File: config.mk
export PLATFORM = asap7
export DESIGN_NAME = axis_ad9361_dual
export DESIGN_NICKNAME = d
export VERILOG_FILES = /design/src/rtl/axis_ad9361_dual.sv
export SDC_FILE = /design/constraint.sdc
export NUM_CORES = 1
export LEC_CHECK = 0
export ABC_CLOCK_PERIOD_IN_PS = 350
export BUFFER_PORTS_ARGS = -buffer_cell BUFx2_ASAP7_75t_R
export CORE_MARGIN = 1
export CORE_UTILIZATION = 47
export CORNER = TC
export DETAILED_ROUTE_END_ITERATION = 6
export GPL_TIMING_DRIVEN = 0
export PLACE_DENSITY_LB_ADDON = 0.1
export SYNTH_ARGS = -nofsm -noshare
export SYNTH_HDL_FRONTEND = slang
export SYNTH_SLANG_ARGS = --single-unit
export TNS_END_PERCENT = 50
File: constraint.sdc
# times in ps, capacitances in fF
create_clock -name data_clk -period 350 [get_ports data_clk]
set_input_delay 70 -clock data_clk [delete_from_list [all_inputs] [get_ports data_clk]]
set_output_delay 70 -clock data_clk [all_outputs]
set_load 0.5 [all_outputs]
File: src/rtl/axis_ad9361_dual.sv
// AXI-stream to dual-channel AD9361 DAC sample unpacker: a word carries two I/Q sample pairs.
// Latency: one cycle from data_rd to registered sample outputs; a written word is readable the next cycle.
// Backpressure: s_axis_tready drops while the word FIFO is full; requests on an empty FIFO underflow.

// Generic single-clock FIFO with head-of-queue data always visible.
// Latency: a write is visible at rd_dat on the following cycle.
// Backpressure: wr_rdy deasserts when full or in reset; a pop on an empty FIFO is ignored.
module fifo #(
    parameter int WIDTH = 8,
    parameter int DEPTH = 4
) (
    input  logic                     data_clk,
    input  logic                     rst,
    input  logic                     wr_vld,
    output logic                     wr_rdy,
    input  logic [WIDTH-1:0]         wr_dat,
    input  logic                     rd_pop,
    output logic [WIDTH-1:0]         rd_dat,
    output logic [$clog2(DEPTH):0]   count
);
    localparam int AW = $clog2(DEPTH);
    localparam logic [AW:0] FULL = (AW+1)'(DEPTH);

    logic [WIDTH-1:0] mem [DEPTH];
    logic [AW-1:0]    wr_ptr;
    logic [AW-1:0]    rd_ptr;
    logic             wr_fire;
    logic             rd_fire;

    assign wr_rdy  = ~rst & (count < FULL);
    assign wr_fire = wr_vld & wr_rdy;
    assign rd_fire = rd_pop & (count != '0);
    assign rd_dat  = mem[rd_ptr];

    always_ff @(posedge data_clk) begin
        if (wr_fire) begin
            mem[wr_ptr] <= wr_dat;
        end
    end

    // DEPTH is a power of two, so the pointers wrap naturally.
    always_ff @(posedge data_clk) begin
        if (rst) begin
            wr_ptr <= '0;
            rd_ptr <= '0;
            count  <= '0;
        end else begin
            if (wr_fire) begin
                wr_ptr <= wr_ptr + 1'b1;
            end
            if (rd_fire) begin
                rd_ptr <= rd_ptr + 1'b1;
            end
            case ({wr_fire, rd_fire})
                2'b10:   count <= count + 1'b1;
                2'b01:   count <= count - 1'b1;
                default: count <= count;
            endcase
        end
    end
endmodule

module axis_ad9361_dual #(
    parameter int SAMPS_WIDTH  = 128,
    parameter int REVERSE_DATA = 0,
    parameter int FIFO_DEPTH   = 4,
    parameter int SATURATE     = 1
) (
    input  logic                   data_clk,
    input  logic                   rst,
    input  logic                   s_axis_tvalid,
    output logic                   s_axis_tready,
    input  logic                   s_axis_tlast,
    input  logic [SAMPS_WIDTH-1:0] s_axis_tdata,
    input  logic                   data_rd,
    output logic [11:0]            data_i0,
    output logic [11:0]            data_q0,
    output logic [11:0]            data_i1,
    output logic [11:0]            data_q1,
    output logic                   data_valid,
    output logic                   frame_end,
    output logic                   underflow,
    output logic [15:0]            underflow_count
);
    typedef struct packed {
        logic                   last;
        logic [SAMPS_WIDTH-1:0] dat;
    } word_t;

    typedef enum logic {PH_A, PH_B} ph_t;

    word_t                         wr_word;
    word_t                         head;
    logic [$clog2(FIFO_DEPTH):0]   count;
    logic                          pop;
    logic [15:0]                   slot [8];
    ph_t                           ph;

    assign wr_word = '{last: s_axis_tlast, dat: s_axis_tdata};
    // The FSM only reaches PH_B with a word at the head, so the pop always hits data.
    assign pop     = data_rd & (ph == PH_B);

    fifo #(
        .WIDTH ($bits(word_t)),
        .DEPTH (FIFO_DEPTH)
    ) u_fifo (
        .data_clk (data_clk),
        .rst      (rst),
        .wr_vld   (s_axis_tvalid),
        .wr_rdy   (s_axis_tready),
        .wr_dat   (wr_word),
        .rd_pop   (pop),
        .rd_dat   (head),
        .count    (count)
    );

    for (genvar k = 0; k < 8; k++) begin : g_slot
        assign slot[k] = (REVERSE_DATA != 0) ? head.dat[16*(7-k) +: 16] : head.dat[16*k +: 16];
    end

    function automatic logic [11:0] conv(input logic [15:0] s);
        logic [11:0] r;
        r = s[11:0];
        if (SATURATE != 0) begin
            if ($signed(s) > 16'sd2047) begin
                r = 12'h7FF;
            end else if ($signed(s) < -16'sd2048) begin
                r = 12'h800;
            end
        end
        return r;
    endfunction

    always_ff @(posedge data_clk) begin
        if (rst) begin
            ph              <= PH_A;
            data_i0         <= '0;
            data_q0         <= '0;
            data_i1         <= '0;
            data_q1         <= '0;
            data_valid      <= 1'b0;
            frame_end       <= 1'b0;
            underflow       <= 1'b0;
            underflow_count <= '0;
        end else begin
            data_valid <= data_rd;
            frame_end  <= 1'b0;
            underflow  <= 1'b0;
            if (data_rd) begin
                case (ph)
                    PH_A: begin
                        if (count != '0) begin
                            data_i0 <= conv(slot[7]);
                            data_q0 <= conv(slot[6]);
                            data_i1 <= conv(slot[5]);
                            data_q1 <= conv(slot[4]);
                            ph      <= PH_B;
                        end else begin
                            data_i0   <= '0;
                            data_q0   <= '0;
                            data_i1   <= '0;
                            data_q1   <= '0;
                            underflow <= 1'b1;
                            if (underflow_count != 16'hFFFF) begin
                                underflow_count <= underflow_count + 16'd1;
                            end
                        end
                    end
                    PH_B: begin
                        data_i0   <= conv(slot[3]);
                        data_q0   <= conv(slot[2]);
                        data_i1   <= conv(slot[1]);
                        data_q1   <= conv(slot[0]);
                        frame_end <= head.last;
                        ph        <= PH_A;
                    end
                    default: ph <= PH_A;
                endcase
            end
        end
    end
endmodule

==> After elaboration in Yosys (flattened, before gate mapping) <==
Memories as Yosys holds them, arrays and structs flattened. A register that Yosys moved wholly into a read port is not among the register bits.
Cells that the tools add are included.
{ "totals": {"reg_bits": 75, "mem_bits_rw": 516, "wordCells": 83, "output_inout_bits": 68, "input_bits": 133, "n_memories": 1} }
{ "classes": {"muxes": 32, "n_addsub": 5, "bitwise": 8, "eq_ne": 3, "n_reduce_logical": 5, "order_cmp": 17} }
{ "memory_table": {"columns": ["name", "words", "word_bits", "rd", "rd_ports_with_merged_regs", "write_ports", "line_no", "text"], "rows": [
  ["u_fifo.mem", 4, 129, 1, 1, 1, "24", "logic [WIDTH-1:0] mem [DEPTH];"]
]} }
{ "ops": {"columns": ["operator", "count"], "rows": [
  ["12-bit 2-to-1 mux", 20],
  ["16-bit by 12-bit greater-than comparator with 1-bit output, second input constant", 8],
  ["16-bit by 12-bit < comparator with 1-bit output, second input constant", 8],
  ["12-bit case mux with 2 select lines", 4],
  ["16-bit by 1-bit adder with 16-bit output, second input constant", 1],
  ["16-bit != test, second input constant", 1],
  ["3-bit case mux with 2 select lines", 1],
  ["3-bit OR reduction", 2],
  ["2-bit by 1-bit adder with 2-bit output, second input constant", 2],
  ["1-bit AND", 4],
  ["1-bit 2-to-1 mux", 4],
  ["2-bit 2-to-1 mux", 2],
  ["1-bit NOT", 4],
  ["4-bit AND reduction", 1],
  ["3-bit by 1-bit adder with 3-bit output, second input constant", 1],
  ["3-bit < comparator, second input constant", 1],
  ["3-bit nonzero test", 1],
  ["3-bit by 1-bit subtractor with 3-bit output, second input constant", 1],
  ["2-bit by 1-bit == test with 1-bit output, second input constant", 1],
  ["2-bit == test, second input constant", 1],
  ["1-bit case mux with 2 select lines", 1],
  ["2-bit nonzero test", 1]
]} }

==> Longest topological paths before layout <==
{ "depth": {"depth_word": 5, "mapped_depth": 9, "depth_no_buf": 6} }

==> By module <==
A second synthesis with hierarchy kept.
{ "unflattened": {"hier_cells": 3170, "area_unflattened_um2": 401.533} }
{ "by_module_without_submodules": {"columns": ["mod", "cells_per_inst", "n_inst", "area_per_inst_um2", "seq_area_each_um2"], "rows": [
  ["fifo", 2706, 1, 342.353, 153.090],
  ["axis_ad9361_dual", 464, 1, 59.180, 19.829]
]} }

==> Worst setup path after synthesis <==
No wires, ideal clock.
{ "synth_timing": {"path_type": "flip-flop to flip-flop", "from": "reg with a tool-made name", "to": "reg data_q0[7]", "t_arrival_ps": 304.1, "path_buffers": 4, "setup_slack_ps": 26.0, "setup_ps": 20.0, "synth_period_minus_slack_ps": 324.0, "required_time_ps": 330.0, "path_stages_with_launch": 10, "path_cell_list": "DFFHQNx1 -> BUFx12f -> BUFx12f -> BUFx6f -> OA211x2 -> NOR2x1 -> BUFx2 -> OA21x2 -> AND3x1 -> OA31x2"} }
{ "synth_lines": {"columns": ["item", "line_no", "text"], "rows": [
  ["end signal, assigned", "154", "data_q0 <= conv(slot[6]);"],
  ["end signal, assigned", "171", "data_q0 <= conv(slot[2]);"],
  ["end, declared", "77", "output logic [11:0] data_q0,"]
]} }

==> key figures <==
STA
  – Final Hold Violating Endpoints: 0
  – Setup repair after global routing missed its margin: true
  – Minimum clock period: 361 ps
  – Highest attainable clock frequency: between 2 and 3 GHz
  – Final critical-path share of the clock period: 1.03
  – Max-slew violation count: 0
  – Total Neg Setup Slack: -260 ps
  – Fin worst setup slack: -11.3 ps
  – Final-report setup violation count: 42
  – Least-Margin Pin Slew: 116 ps
  – Final hold slack: roughly 5.4 ps
  – Skew final: 12.7 ps
  – Relative slew margins: 0.639

Place
  – GPL Wtd Cong: 0.604
  – Pre-CTS setup slack: -83.8 ps
  – Detailed-placement wirelength estimate: 9230 um
  – Port bufs: 199

GRT
  – Grt M2 use: 0.360
  – Leftover overflow at the end of global routing: 0
  – Global-route wire length before repair: 18100 um
  – Aggregate global-route resource usage: 0.149
  – GRT M4 Usage: 0.0415
  – Vias in the first global route: between 20000 and 30000
  – Maximum number of pins on one net before global-route repair: 25
  – M3 track utilization from global routing: 0.299
  – Grt peak-use layer: M2

Logic synthesis
  – Cell accounting for the most synthesized area: DFFHQNx1_ASAP7_75t_R
  – Arithmetic-cell share of the synthesized area counting full adders, half adders and majority gates: 0
  – Most used flip-flop cell after synthesis: DFFHQNx1_ASAP7_75t_R
  – Yosys warns: 1
  – Largest family of logic cells by synthesized area: compound AO/OA/AOI/OAI gates
  – Async SR Flop Fraction: 0
  – Post-synthesis net count: 3500
  – Fraction of the mapped netlist area in compound gates: 0.293
  – Mapped Area: 419 sq um
  – Area share of xor/xnor cells in the synthesized design: 0.00421
  – Share of the synthesized area in the top cell type: 0.412
  – Avg Inst Size Synth: 0.125 sq um
  – Number of storage elements in the synthesis netlist: roughly 590
  – Synth unique cells: 32
  – Fraction of the mapped netlist area in simple logic gates: 0.204
  – Fraction of the yosys area taken by sequential cells: 0.412
  – Number of instances in the synthesized netlist: 3367
  – Top cells by area, synth: DFFHQNx1_ASAP7_75t_R (41%), AO21x1_ASAP7_75t_R (15%), NOR2x1_ASAP7_75t_R (12%)

Detailed routing
  – Final Routed Wirelength: 12900 um
  – ANT nets after route: 0
  – Count of routing violations after the opening detailed-route iteration: between 800 and 900
  – First-pass DRT Iterations: 5
  – DRC viols: 0
  – Vias: approximately 33000
  – DR vias/cell: 8.22
  – Detail-routed net length per standard cell: 3.19 um
  – M2 wire length: a little under 5000 um
  – Total M4 wirelength after detailed routing: 1630 um
  – Wire length on M3: 6020 um

Floorplanning
  – Row count: 110
  – Core area: 885 sq um
  – Die boundary height: between 30 and 40 um
  – Die width: 31.9 um
  – Die Footprint: 0.00102 sq mm
  – Initial core utilization: 0.474
  – I/O pin cnt: 201

Final layout
  – Final #Nets: 3882
  – Utilization of the core after routing: 0.538
  – Count of antenna diodes in the layout: 0
  – Layout area overhead: 13.7%
  – Share of cells above drive strength 1: 0.322

Clock network
  – Clock latency reported for the late side of the worst-skew pair: 98 ps
  – Max H-tree Level: 2
  – Root buffer cell: BUFx8_ASAP7_75t_R
  – Maximum root-to-sink buffer count: 3
  – Clock transition at the registers of the reported paths: about 17 ps
  – CTS sink count: between 500 and 600
  – TritonCTS clock tree: done
  – Number of CTS-inserted buffers: 35

Worst setup path
  – Slack of the worst reg-to-reg path: -11 ps
  – Capturing element type of the critical path: flip-flop
  – Arrival time worst endpoint: 447 ps
  – Peak fanout along the critical path: 13
  – Destination of the critical timing path: data_i1[7]
  – Required time worst endpoint: ~440 ps
  – Worst-case reg-to-reg path depth: 8
  – Critical path launch point type: flip-flop
  – Critical path type: flip-flop to flip-flop
  – Worst R2R End: data_i1[7]

Worst hold path
  – HP Class: input pin to flip-flop

Run status
  – Status: complete, but fails checks
  – Violated checks: setup timing

Power and ir drop
  – VDD IR-drop max: 0.00661 V
  – Static Leakage: 438 nW
  – P per Cell Area: around 14000 mW/mm^2

Job
  – Max-capacitance violation count: 0
## critical path, cell delays in order (launching register included)
cell	delay, ps
DFFHQNx2_ASAP7_75t_R	81
BUFx6f_ASAP7_75t_R	34
BUFx12f_ASAP7_75t_R	23
BUFx4f_ASAP7_75t_R	36
OA211x2_ASAP7_75t_R	35
OR4x1_ASAP7_75t_R	39
OA21x2_ASAP7_75t_R	24
OA211x2_ASAP7_75t_R	33
OA21x2_ASAP7_75t_R	26
## cell usage after synthesis, types with 5 or more instances
cell type             count
AO21x1_ASAP7_75t_R      697
DFFHQNx1_ASAP7_75t_R    593
NOR2x1_ASAP7_75t_R      582
INVx1_ASAP7_75t_R       337
OA211x2_ASAP7_75t_R     268
BUFx2_ASAP7_75t_R       235
NAND2x1_ASAP7_75t_R     219
OA21x2_ASAP7_75t_R      120
OR4x1_ASAP7_75t_R        73
OA22x2_ASAP7_75t_R       42
AND3x1_ASAP7_75t_R       31
OA31x2_ASAP7_75t_R       25
OR2x2_ASAP7_75t_R        21
BUFx3_ASAP7_75t_R        18
AND2x2_ASAP7_75t_R       14
OR3x1_ASAP7_75t_R        13
AO221x1_ASAP7_75t_R      12
BUFx4f_ASAP7_75t_R       12
OA221x2_ASAP7_75t_R      10
OA222x2_ASAP7_75t_R      10
XNOR2x2_ASAP7_75t_R       9
OAI21x1_ASAP7_75t_R       6
BUFx6f_ASAP7_75t_R        5
## final cells by class
class                           instances  area, sq um
Fill cell                            4720          409
Multi-Input combinational cell       2163          210
Sequential cell                       593          173
Buffer                                269         29.1
Timing Repair Buffer                  349         26.6
Inverter                              338         14.8
Clock buffer                           53         13.5
Tap cell                              276         8.05
Clock inverter                          9         1.12
## flip-flops by register name, indices dropped and copies added (netlist names), named ones only
| signal | cells |
|---|---|
| underflow_count | 16 |
| data_valid | 1 |
| data_q0 | 12 |
| u_fifo.count | 3 |
| u_fifo.mem | 516 |
| underflow | 1 |
| u_fifo.wr_ptr | 2 |
| data_i1 | 12 |
| u_fifo.rd_ptr | 2 |
| ph | 1 |
| data_i0 | 12 |
| data_q1 | 12 |
| frame_end | 1 |
## power by group
group | switching (W) | total (W) | internal (W)
registers | 0.000414 | 0.00334 | 0.00292
clock network | 0.000740 | 0.00155 | 0.000814
logic | 0.000826 | 0.00197 | 0.00114
## placed cells by master, fill, tap and decap left out, types with 5 or more instances in the layout
master / count
AND2x2_ASAP7_75t_R: 14
AND3x1_ASAP7_75t_R: 30
AO21x1_ASAP7_75t_R: 693
AO221x1_ASAP7_75t_R: 12
BUFx10_ASAP7_75t_R: 7
BUFx12f_ASAP7_75t_R: 28
BUFx16f_ASAP7_75t_R: 32
BUFx2_ASAP7_75t_R: 454
BUFx3_ASAP7_75t_R: 73
BUFx4f_ASAP7_75t_R: 20
BUFx6f_ASAP7_75t_R: 50
BUFx8_ASAP7_75t_R: 5
DFFHQNx1_ASAP7_75t_R: 591
INVx1_ASAP7_75t_R: 337
NAND2x1_ASAP7_75t_R: 219
NOR2x1_ASAP7_75t_R: 576
NOR2x2_ASAP7_75t_R: 6
OA211x2_ASAP7_75t_R: 268
OA21x2_ASAP7_75t_R: 120
OA221x2_ASAP7_75t_R: 10
OA222x2_ASAP7_75t_R: 10
OA22x2_ASAP7_75t_R: 42
OA31x2_ASAP7_75t_R: 25
OAI21x1_ASAP7_75t_R: 6
OR2x2_ASAP7_75t_R: 20
OR3x1_ASAP7_75t_R: 12
OR4x1_ASAP7_75t_R: 73
XNOR2x2_ASAP7_75t_R: 9
## logic make-up after synthesis
family,Yosys count
simple gates,961
flops,593
buf+inv,611
compound gates,1191
xor+xnor,11
## worst min-delay path by stage
stage / startpoint / to / depth (start not counted)
2_1_floorplan: underflow_count[8] / underflow_count[8] / 2
3_3_place_gp: u_fifo.rd_ptr[0] / u_fifo.rd_ptr[0] / 2
3_5_place_dp: u_fifo.rd_ptr[0] / u_fifo.rd_ptr[0] / 2
4_1_cts: s_axis_tdata[115] / u_fifo.mem[0][115] / 2
5_1_grt: s_axis_tdata[73] / u_fifo.mem[1][73] / 2
6_report: s_axis_tdata[73] / u_fifo.mem[3][73] / 2
## repair_timing
item / 4_1_cts / 5_1_grt
gates cloned: 5 / 4
resized for setup: 193 / 81
hold buffers: 121 / 2
pin swaps: 2 / 12
endpoints found under the hold margin: 457 / 2
setup buffers: 11 / 7
setup endpoints to repair: 121 / 363
## metal layers
metal  part of all wire  vias up
M7                    0        -
M6                    0        0
M5                0.027        0
M4                 0.13      249
M3                 0.47     2557
M2                 0.38    18383
M1                    -    12086
## through the flow
step / instance area, sq um / power, W / instances
floorplan: 419 / 0.00499 / 3367
global placement: 442 / 0.00525 / 3842
detailed placement: 442 / 0.00528 / 3842
CTS: 473 / 0.00682 / 4039
global route: 477 / 0.00702 / 4050
finish: 477 / 0.00686 / 4050
(Power assumes the default switching activity.)
